### src/rtl/bitstream_det_pkg.sv
// Shared definitions for the bitstream pattern detector.
//   - FSM state encoding (IDLE / FILL / HUNT)
//   - len_w(): width of a field that can hold 0..pat_w
package bitstream_det_pkg;

  localparam logic [1:0] ST_IDLE = 2'd0;
  localparam logic [1:0] ST_FILL = 2'd1;
  localparam logic [1:0] ST_HUNT = 2'd2;

  function automatic int len_w(input int pat_w);
    return $clog2(pat_w + 1);
  endfunction

endpackage

### src/rtl/bitstream_pattern_detector_window.sv
// Sliding window, fill counter and masked comparator.
//   clk, rst_n  : clock, async active-low reset
//   clr_i       : clear window and fill count (config load)
//   shift_i     : accept din_i this cycle
//   restart_i   : on a hit, drop fill count to 0 (non-overlap mode)
//   din_i       : serial bit, shifted in at the LSB
//   pattern_i   : pattern, low len_i bits significant
//   len_i       : pattern length 1..PAT_W
//   hit_o       : combinational match on the post-shift window
//   full_o      : fill count after this shift equals len_i
module bitstream_window
  import bitstream_det_pkg::*;
#(
  parameter int PAT_W = 8,
  parameter int LEN_W = len_w(PAT_W)
) (
  input  logic             clk,
  input  logic             rst_n,
  input  logic             clr_i,
  input  logic             shift_i,
  input  logic             restart_i,
  input  logic             din_i,
  input  logic [PAT_W-1:0] pattern_i,
  input  logic [LEN_W-1:0] len_i,
  output logic             hit_o,
  output logic             full_o
);

  logic [PAT_W-1:0] win_q, win_d;
  logic [LEN_W-1:0] fill_q, fill_d, fill_inc;
  logic [PAT_W-1:0] mask;

  always_comb begin
    mask = '0;
    for (int i = 0; i < PAT_W; i++) mask[i] = (i < int'(len_i));
  end

  assign win_d    = {win_q[PAT_W-2:0], din_i};
  // Saturate at len so a long HUNT never wraps the counter.
  assign fill_inc = (fill_q >= len_i) ? len_i : fill_q + LEN_W'(1);
  assign full_o   = shift_i && (fill_inc == len_i);
  assign hit_o    = full_o && ((win_d & mask) == (pattern_i & mask));
  assign fill_d   = (hit_o && restart_i) ? '0 : fill_inc;

  always_ff @(posedge clk or negedge rst_n) begin
    if (!rst_n) begin
      win_q  <= '0;
      fill_q <= '0;
    end else if (clr_i) begin
      win_q  <= '0;
      fill_q <= '0;
    end else if (shift_i) begin
      win_q  <= win_d;
      fill_q <= fill_d;
    end
  end

endmodule

### src/rtl/bitstream_pattern_detector.sv
// Runtime-programmable serial pattern detector.
//   clk, rst_n          : clock, async active-low reset
//   cfg_load            : strobe latching cfg_pattern / cfg_len / cfg_overlap
//   cfg_pattern/len     : pattern (MSB of len bits received first) and length
//   cfg_overlap         : 1 = overlapping matches, 0 = restart after match
//   din_vld, din        : qualified serial input bit
//   flag                : one-cycle registered match pulse
//   match_cnt           : saturating matches since last load
//   cfg_err             : one-cycle pulse on a rejected load
//   armed               : a valid pattern is loaded
module bitstream_pattern_detector
  import bitstream_det_pkg::*;
#(
  parameter int PAT_W = 8,
  parameter int CNT_W = 8,
  localparam int LEN_W = len_w(PAT_W)
) (
  input  logic             clk,
  input  logic             rst_n,
  input  logic             cfg_load,
  input  logic [PAT_W-1:0] cfg_pattern,
  input  logic [LEN_W-1:0] cfg_len,
  input  logic             cfg_overlap,
  input  logic             din_vld,
  input  logic             din,
  output logic             flag,
  output logic [CNT_W-1:0] match_cnt,
  output logic             cfg_err,
  output logic             armed
);

  logic [1:0]       state_q, state_d;
  logic [PAT_W-1:0] pat_q, pat_d;
  logic [LEN_W-1:0] len_q, len_d;
  logic             ovl_q, ovl_d;
  logic             flag_q, flag_d;
  logic [CNT_W-1:0] cnt_q, cnt_d;
  logic             err_q, err_d;
  logic             armed_q, armed_d;
  logic             len_ok, shift, hit, full;

  assign len_ok = (cfg_len != '0) && (int'(cfg_len) <= PAT_W);
  // A load in the same cycle wins; that bit is dropped.
  assign shift  = din_vld && !cfg_load && (state_q != ST_IDLE);

  bitstream_window #(.PAT_W(PAT_W), .LEN_W(LEN_W)) u_win (
    .clk      (clk),
    .rst_n    (rst_n),
    .clr_i    (cfg_load),
    .shift_i  (shift),
    .restart_i(!ovl_q),
    .din_i    (din),
    .pattern_i(pat_q),
    .len_i    (len_q),
    .hit_o    (hit),
    .full_o   (full)
  );

  always_comb begin
    state_d = state_q;
    pat_d   = pat_q;
    len_d   = len_q;
    ovl_d   = ovl_q;
    flag_d  = 1'b0;
    cnt_d   = cnt_q;
    err_d   = 1'b0;
    armed_d = armed_q;
    if (cfg_load) begin
      cnt_d = '0;
      if (len_ok) begin
        pat_d   = cfg_pattern;
        len_d   = cfg_len;
        ovl_d   = cfg_overlap;
        state_d = ST_FILL;
        armed_d = 1'b1;
      end else begin
        err_d   = 1'b1;
        state_d = ST_IDLE;
        armed_d = 1'b0;
      end
    end else if (shift) begin
      flag_d = hit;
      if (hit && cnt_q != '1) cnt_d = cnt_q + CNT_W'(1);
      if (hit && !ovl_q)      state_d = ST_FILL;
      else if (full)          state_d = ST_HUNT;
    end
  end

  always_ff @(posedge clk or negedge rst_n) begin
    if (!rst_n) begin
      state_q <= ST_IDLE;
      pat_q   <= '0;
      len_q   <= '0;
      ovl_q   <= 1'b0;
      flag_q  <= 1'b0;
      cnt_q   <= '0;
      err_q   <= 1'b0;
      armed_q <= 1'b0;
    end else begin
      state_q <= state_d;
      pat_q   <= pat_d;
      len_q   <= len_d;
      ovl_q   <= ovl_d;
      flag_q  <= flag_d;
      cnt_q   <= cnt_d;
      err_q   <= err_d;
      armed_q <= armed_d;
    end
  end

  assign flag      = flag_q;
  assign match_cnt = cnt_q;
  assign cfg_err   = err_q;
  assign armed     = armed_q;

endmodule

### config.mk
export PLATFORM = ihp-sg13g2
export DESIGN_NAME = bitstream_pattern_detector
export DESIGN_NICKNAME = d
export VERILOG_FILES = /design/src/rtl/bitstream_det_pkg.sv /design/src/rtl/bitstream_pattern_detector_window.sv /design/src/rtl/bitstream_pattern_detector.sv
export SDC_FILE = /design/constraint.sdc
export NUM_CORES = 1
export LEC_CHECK = 0
export CORE_UTILIZATION = 62
export DETAILED_ROUTE_END_ITERATION = 10
export DONT_BUFFER_PORTS = 1
export HOLD_SLACK_MARGIN = 0.02
export PLACE_DENSITY = 0.78
export SYNTH_ARGS = -nofsm -noshare
export SYNTH_HDL_FRONTEND = slang
export SYNTH_SLANG_ARGS = --single-unit
### constraint.sdc
create_clock -name clk -period 2.2 [get_ports clk]
set_clock_uncertainty 0.2 [all_clocks]
set_input_delay 0 -clock clk [delete_from_list [all_inputs] [get_ports clk]]
set_output_delay 0 -clock clk [all_outputs]
set_load 0.01 [all_outputs]
==> metrics, run 1 <==
first-pass iteration count of the detailed router 4; CTS Root Buffer Type sg13g2_buf_4; number of H-tree levels 3; total buffers and inverters traversed by the critical path 4; Final Hold Viols 0; synth-to-layout area growth 12.6%; share of final-layout standard cells stronger than drive strength 1 0.0714; DRC viols 0; crit-path max cell delay 0.40 ns; delay-heaviest family, CP buffers and inverters; Rel. slew slack 0.885; Final Setup Violations 0; peak supply drop 2980 uV; cells after synthesis 200; Total Nets Final between 200 and 300; element type at the critical path end flip-flop; leading cell type by number of instances after synthesis sg13g2_dfrbpq_1; Max Fanout on Critical Path 6; Setup Total Neg Slack 0 ns; Skew-Pair Late Insertion Delay around 0.22 ns; I/O pin cnt 29; post-synthesis net count 218; deepest clock path buffer count 2; sequential fraction of the synthesis area 0.505; Tightest Hold Check Type in -> reg; Yosys warnings 1; post-synthesis area per instance 18.0 um2; final slew viol count 0; global-route wire length before repair 10000 um; detailed placer's ending HPWL about 4300 um; setup slack after placement 0.387 ns; count of input and output buffers 0; setup slack after layout 0.304 ns; leftover overflow at the end of global routing 0; achievable frequency 527 MHz; power after layout 0.00163 W; number of filler instances in the final layout 228; Synth Register Bits 37; Yosys top cell by area sg13g2_dfrbpq_1; unrepaired setup endpoints after global routing false; crit path kind in -> reg; width of the chip approximately 110 um; slew at the pin closest to its max-slew limit ~0.29 ns; minimum clock period after layout 1.90 ns; number of buffers inserted during clock tree synthesis 9; post-synth top area share 0.505; RD Place Congestion approximately 0.5; clock transition time at the flip-flop clock pins of the worst setup and hold paths 0.04 ns; TritonCTS clock tree built; floorplan die area 12300 um2; CP max-delay cell sg13g2_dlygate4sd3_1; most used standard cells in the synthesized netlist 37 x sg13g2_dfrbpq_1, 20 x sg13g2_inv_1, 16 x sg13g2_mux2_1; data required time at the worst endpoint 2.10 ns; portion of the clock cycle consumed by the worst path in the final layout 0.862; post-detailed-route count of antenna-violating nets 0; per-cell routed wire length approximately 26 um; Iteration-0 DRC Markers roughly 150; total power per unit cell area roughly 400 nW/um2; static leakage 115 nW; count of inserted antenna diode cells 0; tap cell instance count 0; arrival time worst endpoint 1.80 ns; CTS hold repair buffers 18; vias per inst 6.91; total of max-cap violations 0; result of the run finished clean; antenna violations before repair 0; maximum number of pins on one net before global-route repair 38; main flop type after synthesis sg13g2_dfrbpq_1; total routed wirelength between 6000 and 7000 um; Die Y 111 um; post-synthesis instance area ~3600 um2; cells taking the most area after synthesis sg13g2_dfrbpq_1 50%, sg13g2_mux2_1 8.1%, sg13g2_a22oi_1 4.2%, sg13g2_inv_1 3.0%, sg13g2_xor2_1 2.8%; max-fanout violation count 0; vias post-DR 1644; aggregate global-route resource usage 0.0737; number of clock sinks 37; effective utilization at floorplan 0.659; Setup Fix Bufs, Post-CTS 0; CTS-repair resized insts 0; vias in the first global route 1633; post-synth cell types 33; Startpoint Class input pin; row count 19; area inside the core boundary ~5400 um2; cells traversed along the worst timing path dlygate4sd3_1 > nor3_1 > xnor2_1 > dlygate4sd3_1 > nand2_1 > buf_1 > buf_1 > mux2_1
==> placed cells by master (no fill, tap or decap), drive strengths merged <==
| cell | synthesis | final |
|---|---|---|
| a21o | 4 | 4 |
| a21oi | 10 | 10 |
| a221oi | 6 | 6 |
| a22oi | 14 | 14 |
| and2 | 3 | 3 |
| and4 | 4 | 4 |
| buf | 9 | 26 |
| dfrbpq | 37 | 37 |
| dlygate4sd3 | 0 | 18 |
| inv | 20 | 23 |
| mux2 | 16 | 16 |
| nand2 | 4 | 4 |
| nand2b | 7 | 7 |
| nand3 | 7 | 7 |
| nand3b | 1 | 1 |
| nand4 | 3 | 3 |
| nor2 | 10 | 10 |
| nor2b | 6 | 6 |
| nor3 | 7 | 7 |
| nor4 | 1 | 1 |
| o21ai | 10 | 10 |
| or2 | 3 | 3 |
| or3 | 4 | 4 |
| or4 | 2 | 2 |
| xnor2 | 5 | 5 |
| xor2 | 7 | 7 |
==> routing by layer <==
metal | track usage | wire, um | vias up
Metal5 | 0 | 2 | -
Metal1 | - | - | 813
Metal4 | 0.00194 | 288 | 2
Metal3 | 0.113 | 2750 | 68
Metal2 | 0.190 | 3210 | 761
==> power breakdown <==
group          total [W]  internal, W  switching [W]
combinational   0.000287     0.000141       0.000145
clock           0.000304     0.000154       0.000150
sequential       0.00104     0.000996      0.0000447
==> worst reg2reg max path: stages (launching register included) <==
cell,delay [ns]
sg13g2_dfrbpq_1,0.20
sg13g2_buf_1,0.16
sg13g2_or2_1,0.12
sg13g2_a221oi_1,0.08
sg13g2_a221oi_1,0.20
sg13g2_a22oi_1,0.24
sg13g2_nor2b_2,0.20
sg13g2_nand4_1,0.18
sg13g2_mux2_1,0.16
==> logic make-up after synthesis <==
logic type | count (synthesis) | share of synthesized area
XOR/XNOR | 12 | 0.0485
AO/OA/AOI/OAI | 44 | 0.131
buffers and inverters | 29 | 0.0612
AND/OR/NAND/NOR | 62 | 0.173
flip-flops | 37 | 0.505
multiplexers | 16 | 0.0809
==> per-stage QoR <==
step | hold slack [ns] | util | instance area, um2 | instances
2_1_floorplan | -0.103 | - | 3590 | 200
3_3_place_gp | -0.134 | 0.651 | 3550 | 200
3_5_place_dp | -0.133 | 0.651 | 3550 | 200
4_1_cts | 0.0617 | 0.732 | 3990 | 230
5_1_grt | 0.0561 | 0.743 | 4040 | 238
6_report | 0.0758 | 0.743 | 4040 | 238
==> final timing paths <==
path	from	endpoint	slack (ns)	cells past startpoint
worst max-delay path	cfg_len[2]	pat_q[2]	0.30	8
worst min-delay path	cfg_pattern[0]	pat_q[0]	0.08	2
worst max register to register	u_win.fill_q[1]	match_cnt[3]	0.35	8
worst min register to register	armed	armed	0.13	2
max in group asynchronous	rst_n	u_win.win_q[4]	1.12	3
min in group asynchronous	rst_n	u_win.fill_q[3]	0.12	1
==> registers in the layout (all words and copies together) (netlist names), 2 cells and up <==
signal and flops:
u_win.fill_q 4, pat_q 8, len_q 4, match_cnt 8, state_q 2, u_win.win_q 7
==> area by class of cell <==
type                    count  area (um2)  area share
clock buffers               9         131      0.0323
clock inverters             3        16.3     0.00404
inverters                  20         109      0.0269
multi-input cells         134        1560       0.385
flip-flops and latches     37        1810       0.448
repair buffers             35         417       0.103
Note: power is estimated with default switching activity, not from simulation.
==> inputs of run 2 (changes only) <==
- CORE_UTILIZATION: 62 -> 63
- CTS_BUF_LIST: unset -> sg13g2_buf_4 sg13g2_buf_8
- PLACE_DENSITY: 0.78 -> 0.79
==> run 2 against run 1 <==
Effect of this change:
- setup slack worse by 0.019 ns
- combinational power hardly changed
- core utilization is 0.65 points higher
- clock power hardly changed
- via count is 2.4% lower
- critical endpoint is now match_cnt[3]
- hold slack better by 0.0019 ns
- register-to-register slack worse by 0.06 ns
- count of clock-buffer cells in the layout stayed put
- sequential share of layout area is 0.18 points higher
==> metrics, run 2 (synthesis results as in run 1) <==
Startpoint Class flip-flop (was input pin); unrepaired setup endpoints after global routing false (unchanged); vias per inst 6.77 (was 6.91); number of filler instances in the final layout 226 (was 228); Rel. slew slack 0.885 (about the same); arrival time worst endpoint 1.81 ns (was 1.80 ns); data required time at the worst endpoint 2.10 ns (about the same); tap cell instance count 0 (unchanged); global-route wire length before repair 10400 um (was 10000 um); static leakage 111 nW (was 115 nW); smallest hold slack 0.0777 ns (was 0.0758 ns); first-pass iteration count of the detailed router 4 (unchanged); most frequent standard cell in the layout excluding fill and tap cells sg13g2_dfrbpq_1 (unchanged); detailed placer's ending HPWL 4440 um (was 4260 um); total of max-cap violations 0 (unchanged); row count 19 (unchanged); slew at the pin closest to its max-slew limit 0.288 ns (was 0.287 ns); result of the run finished clean (unchanged); achievable frequency 522 MHz (was 527 MHz); Max Fanout on Critical Path 8 (was 6); Final Setup Violations 0 (unchanged); CTS-repair resized insts 0 (unchanged); aggregate global-route resource usage 0.0762 (was 0.0737); post-detailed-route count of antenna-violating nets 0 (unchanged); Tightest Hold Check Type in -> reg (unchanged); cells traversed along the worst timing path nand3_1 > xnor2_1 > a221oi_1 > a22oi_1 > nor2b_2 > nand4_1 > mux2_1 (was dlygate4sd3_1 > nor3_1 > xnor2_1 > dlygate4sd3_1 > nand2_1 > buf_1 > buf_1 > mux2_1); width of the chip 110 um (was 111 um); leftover overflow at the end of global routing 0 (unchanged); Finished Core Util 0.749 (was 0.743); final slew viol count 0 (unchanged); effective utilization at floorplan 0.668 (was 0.659); Total Nets Final 254 (was 255); number of H-tree levels 3 (unchanged); Die Y 110 um (was 111 um); Final Hold Viols 0 (unchanged); CP max-delay cell sg13g2_dfrbpq_1 (was sg13g2_dlygate4sd3_1); delay-heaviest family, CP simple AND/OR/NAND/NOR gates (was buffers and inverters); RD Place Congestion 0.502 (was 0.506); element type at the critical path end flip-flop (unchanged); crit path kind reg -> reg (was in -> reg); maximum number of pins on one net before global-route repair 38 (unchanged); number of buffers inserted during clock tree synthesis 9 (unchanged); leading cell types in the layout, fill and taps excluded 37 x sg13g2_dfrbpq_1, 23 x sg13g2_inv_1, 17 x sg13g2_buf_1, 17 x sg13g2_dlygate4sd3_1, 16 x sg13g2_mux2_1 (was 37 x sg13g2_dfrbpq_1, 23 x sg13g2_inv_1, 18 x sg13g2_dlygate4sd3_1); clock transition time at the flip-flop clock pins of the worst setup and hold paths 0.04 ns (about the same); DRC viols 0 (unchanged); CTS Root Buffer Type sg13g2_buf_4 (unchanged); synth-to-layout area growth 12.2% (was 12.6%); final cell area excluding filler cells 4030 um2 (was 4040 um2); antenna violations before repair 0 (unchanged); deepest clock path buffer count 2 (unchanged); Iteration-0 DRC Markers 159 (was 152); per-cell routed wire length 26.9 um (was 26.3 um); crit-path max cell delay 0.28 ns (was 0.40 ns); share of final-layout standard cells stronger than drive strength 1 0.0717 (was 0.0714); Setup Total Neg Slack 0 ns (unchanged); total routed wirelength 6370 um (was 6250 um); vias post-DR 1604 (was 1644); I/O pin cnt 29 (unchanged); peak supply drop 3320 uV (was 2980 uV); portion of the clock cycle consumed by the worst path in the final layout 0.870 (was 0.862); number of clock sinks 37 (unchanged); Skew-Pair Late Insertion Delay 0.21 ns (was 0.22 ns); floorplan die area 12200 um2 (was 12300 um2); Post-DP Area 3540 um2 (was 3550 um2); area inside the core boundary 5380 um2 (was 5450 um2); total buffers and inverters traversed by the critical path 0 (was 4); minimum clock period after layout 1.91 ns (was 1.90 ns); TritonCTS clock tree built (unchanged); vias in the first global route 1641 (was 1633); max-fanout violation count 0 (unchanged); count of inserted antenna diode cells 0 (unchanged); count of input and output buffers 0 (unchanged); total power per unit cell area 405 nW/um2 (was 403 nW/um2)
[run 2: worst paths after layout]
| kind | startpoint | endpoint | slack (ns) | depth (start not counted) |
|---|---|---|---|---|
| hold reg to reg | state_q[1] | state_q[1] | 0.11 | 2 |
| setup reg to reg | u_win.fill_q[2] | match_cnt[3] | 0.29 | 7 |
| hold / removal | cfg_pattern[0] | pat_q[0] | 0.08 | 2 |
| max in group asynchronous | rst_n | pat_q[4] | 1.11 | 3 |
| setup / recovery | u_win.fill_q[2] | match_cnt[3] | 0.29 | 7 |
| min in group asynchronous | rst_n | u_win.fill_q[3] | 0.14 | 1 |
[run 2: per-stage QoR]
| stage | power, W | setup WS (ns) | cells |
|---|---|---|---|
| 6_report | 0.00163 | 0.285 | 237 |
| 2_1_floorplan | 0.00126 | 0.578 | 200 |
| 4_1_cts | 0.00163 | 0.324 | 228 |
| 5_1_grt | 0.00171 | 0.110 | 237 |
| 3_5_place_dp | 0.00130 | 0.343 | 199 |
| 3_3_place_gp | 0.00128 | 0.444 | 199 |
[run 2: per-layer routing]
metal | vias to the layer above | global-route usage | wire length [um]
Metal5 | - | 0 | 24
Metal2 | 727 | 0.206 | 3410
Metal4 | 3 | 0.00238 | 282
Metal1 | 810 | - | -
Metal3 | 64 | 0.109 | 2650
[run 2: final cells by class]
type | count | area (um2) | share of cell area
Sequential cell | 37 | 1810 | 0.450
Clock buffer | 9 | 131 | 0.0324
Timing Repair Buffer | 34 | 401 | 0.0995
Clock inverter | 3 | 16.3 | 0.00405
Inverter | 20 | 109 | 0.0270
Multi-Input combinational cell | 134 | 1560 | 0.387
[run 2: report_power, final]
part           switching, W  internal (W)  total, W
combinational      0.000147      0.000140  0.000286
clock              0.000149      0.000154  0.000303
sequential        0.0000477      0.000996   0.00104
total              0.000344       0.00129   0.00163
[run 2: what timing repair did]
| action | 4_1_cts | 5_1_grt |
|---|---|---|
| setup endpoints to repair | 0 | 0 |
| setup buffers | 0 | 0 |
| hold buffers | 17 | 0 |
| endpoints found under the hold margin | 74 | 0 |
[run 2: worst register-to-register path, delay by kind of cell (launching register included)]
kind,cells,stage delay [ns]
and+or+nand+nor,3,0.60
DFF,1,0.28
xor gates and xnor gates,1,0.15
muxes,1,0.16
AOI/OAI and AO/OA,2,0.40
==> inputs of run 3 (changes only) <==
- CORE_ASPECT_RATIO: unset -> 0.8
==> run 3 against run 2 <==
Effect of this change:
- routed wire length up 5.5%
- final cell count up 0.84%
- sequential power about the same
- sequential share of layout area down 0.26 points
- core utilization up 0.16 points
- hold slack worse by 0.0081 ns
- die area up 0.27%
- combinational power up 1%
- flip-flop and latch count unchanged
- count of clock-buffer cells in the layout unchanged
- global-route usage up 0.15 points
- clock power up 2%
==> metrics, run 3 (synthesis results as in run 1) <==
result of the run finished clean (unchanged); Final Hold Viols 0 (unchanged); global-route wire length before repair 10600 um (was 10400 um); setup slack of the worst register-to-register path 0.33 ns (was 0.29 ns); RD Place Congestion 0.500 (was 0.502); count of inserted antenna diode cells 0 (unchanged); total of max-cap violations 0 (unchanged); total buffers and inverters traversed by the critical path 1 (was 0); achievable frequency 535 MHz (was 522 MHz); Die Y 103 um (was 110 um); static leakage 112 nW (was 111 nW); vias per inst 6.86 (was 6.77); storage element area 1810 um2 (unchanged); Setup Total Neg Slack 0 ns (unchanged); cells traversed along the worst timing path buf_1 > or2_1 > a221oi_1 > a221oi_1 > a22oi_1 > nor2b_2 > nand3_1 > mux2_1 (was nand3_1 > xnor2_1 > a221oi_1 > a22oi_1 > nor2b_2 > nand4_1 > mux2_1); crit path kind reg -> reg (unchanged); row count 17 (was 19); crit-path max cell delay 0.24 ns (was 0.28 ns); element type at the critical path end flip-flop (unchanged); final slew viol count 0 (unchanged); area of combinational cells with multiple inputs 1560 um2 (unchanged); CP max-delay cell sg13g2_a22oi_1 (was sg13g2_dfrbpq_1); Total Nets Final 256 (was 254); antenna violations before repair 0 (unchanged); startpoint of the worst register-to-register path u_win.fill_q[1] (was u_win.fill_q[2]); leftover overflow at the end of global routing 0 (unchanged); share of final-layout standard cells stronger than drive strength 1 0.0711 (was 0.0717); routed wl Metal4 247 um (was 282 um); I/O pin cnt 29 (unchanged); CTS Root Buffer Type sg13g2_buf_4 (unchanged); smallest hold slack 0.0695 ns (was 0.0777 ns); minimum clock period after layout 1.87 ns (was 1.91 ns); Startpoint Class flip-flop (unchanged); maximum number of pins on one net before global-route repair 38 (unchanged); first-pass iteration count of the detailed router 4 (unchanged); Final Setup Violations 0 (unchanged); TritonCTS clock tree built (unchanged); wire length on Metal2 3590 um (was 3410 um); Endpoint, Worst Hold pat_q[5] (was pat_q[0]); number of buffers inserted during clock tree synthesis 9 (unchanged); post-detailed-route count of antenna-violating nets 0 (unchanged); Hold Path Depth 2 (unchanged); Tightest Hold Check Type in -> reg (unchanged); Worst Min Path Start cfg_pattern[5] (was cfg_pattern[0]); area inside the core boundary 5400 um2 (was 5380 um2); peak supply drop 2190 uV (was 3320 uV); Setup Fix Bufs, Post-CTS 0 (unchanged); floorplan die area 12200 um2 (about the same); DRC viols 0 (unchanged); number of filler instances in the final layout 220 (was 226); detailed placer's ending HPWL 4450 um (was 4440 um); aggregate global-route resource usage 0.0777 (was 0.0762); portion of the clock cycle consumed by the worst path in the final layout 0.849 (was 0.870); Iteration-0 DRC Markers 156 (was 159); Routed Metal3 length 2890 um (was 2650 um); most frequent standard cell in the layout excluding fill and tap cells sg13g2_dfrbpq_1 (unchanged); synth-to-layout area growth 12.8% (was 12.2%); total power per unit cell area 406 nW/um2 (was 405 nW/um2); setup slack after layout 0.331 ns (was 0.285 ns); effective utilization at floorplan 0.665 (was 0.668); Skew-Pair Late Insertion Delay 0.22 ns (was 0.21 ns); tap cell instance count 0 (unchanged); width of the chip 119 um (was 110 um); clock transition time at the flip-flop clock pins of the worst setup and hold paths 0.04 ns (about the same); leading cell types in the layout, fill and taps excluded 37 x sg13g2_dfrbpq_1, 23 x sg13g2_inv_1, 18 x sg13g2_buf_1, 18 x sg13g2_dlygate4sd3_1, 16 x sg13g2_mux2_1 (was 37 x sg13g2_dfrbpq_1, 23 x sg13g2_inv_1, 17 x sg13g2_buf_1, 17 x sg13g2_dlygate4sd3_1, 16 x sg13g2_mux2_1); number of clock sinks 37 (unchanged); number of H-tree levels 3 (unchanged); per-cell routed wire length 28.1 um (was 26.9 um); total routed wirelength 6720 um (was 6370 um); max-fanout violation count 0 (unchanged); slew at the pin closest to its max-slew limit 0.276 ns (was 0.288 ns); vias in the first global route 1624 (was 1641); data required time at the worst endpoint 2.11 ns (was 2.10 ns); setup slack after placement 0.358 ns (was 0.343 ns); endpoint of the worst-slack reg-to-reg timing path match_cnt[2] (was match_cnt[3]); r2r worst-path depth 8 (was 7); delay-heaviest family, CP compound AO/OA/AOI/OAI gates (was simple AND/OR/NAND/NOR gates); count of input and output buffers 0 (unchanged); most repeated library cell on the critical path sg13g2_a221oi_1; vias post-DR 1639 (was 1604); Rel. slew slack 0.890 (was 0.885); arrival time worst endpoint 1.78 ns (was 1.81 ns); Max Fanout on Critical Path 8 (unchanged); unrepaired setup endpoints after global routing false (unchanged); deepest clock path buffer count 2 (unchanged)
## run 3: cell count changes in the layout (fill, tap and decap cells not counted)
| cell | change |
|---|---|
| sg13g2_dlygate4sd3_1 | +1 |
| sg13g2_buf_1 | +1 |
## run 3: area by class of cell
type	instances	area share
clock buffer	9	0.0322
clock inverter	3	0.00403
inverter	20	0.0269
multi-input combinational	134	0.385
sequential	37	0.447
timing repair buffer	36	0.105
## run 3: repair_timing
item / 4_1_cts / 5_1_grt
gates resized for setup: 0 / 0
setup endpoints to repair: 0 / 0
endpoints found under the hold margin: 74 / 0
hold buffers: 18 / 0
## run 3: how the worst max path moves through the flow
stage / cells past startpoint / slack (ns) / end / startpoint
after global routing: 8 / 0.16 / match_cnt[2] / u_win.fill_q[1]
after global placement: 8 / 0.46 / match_cnt[6] / u_win.fill_q[1]
after CTS: 8 / 0.34 / match_cnt[3] / u_win.fill_q[1]
after detailed placement: 8 / 0.36 / match_cnt[3] / u_win.fill_q[1]
after floorplan: 9 / 0.58 / match_cnt[3] / u_win.fill_q[1]
final: 8 / 0.33 / match_cnt[2] / u_win.fill_q[1]
## run 3: power by group
group,switching (W),total [W],internal (W)
combinational,0.000149,0.000290,0.000141
sequential,0.0000488,0.00104,0.000995
clock,0.000155,0.000309,0.000154
## run 3: per-layer routing
metal,global-route usage,share of wire
Metal5,0,0
Metal2,0.201,0.53
Metal3,0.119,0.43
Metal4,0,0.037
## run 3: through the flow
stage / cells / util / power [W] / instance area, um2
after global placement: 200 / 0.657 / 0.00128 / 3550
after global routing: 239 / 0.751 / 0.00171 / 4050
after CTS: 230 / 0.738 / 0.00164 / 3990
final: 239 / 0.751 / 0.00164 / 4050
after floorplan: 200 / - / 0.00126 / 3590
after detailed placement: 200 / 0.657 / 0.00130 / 3550
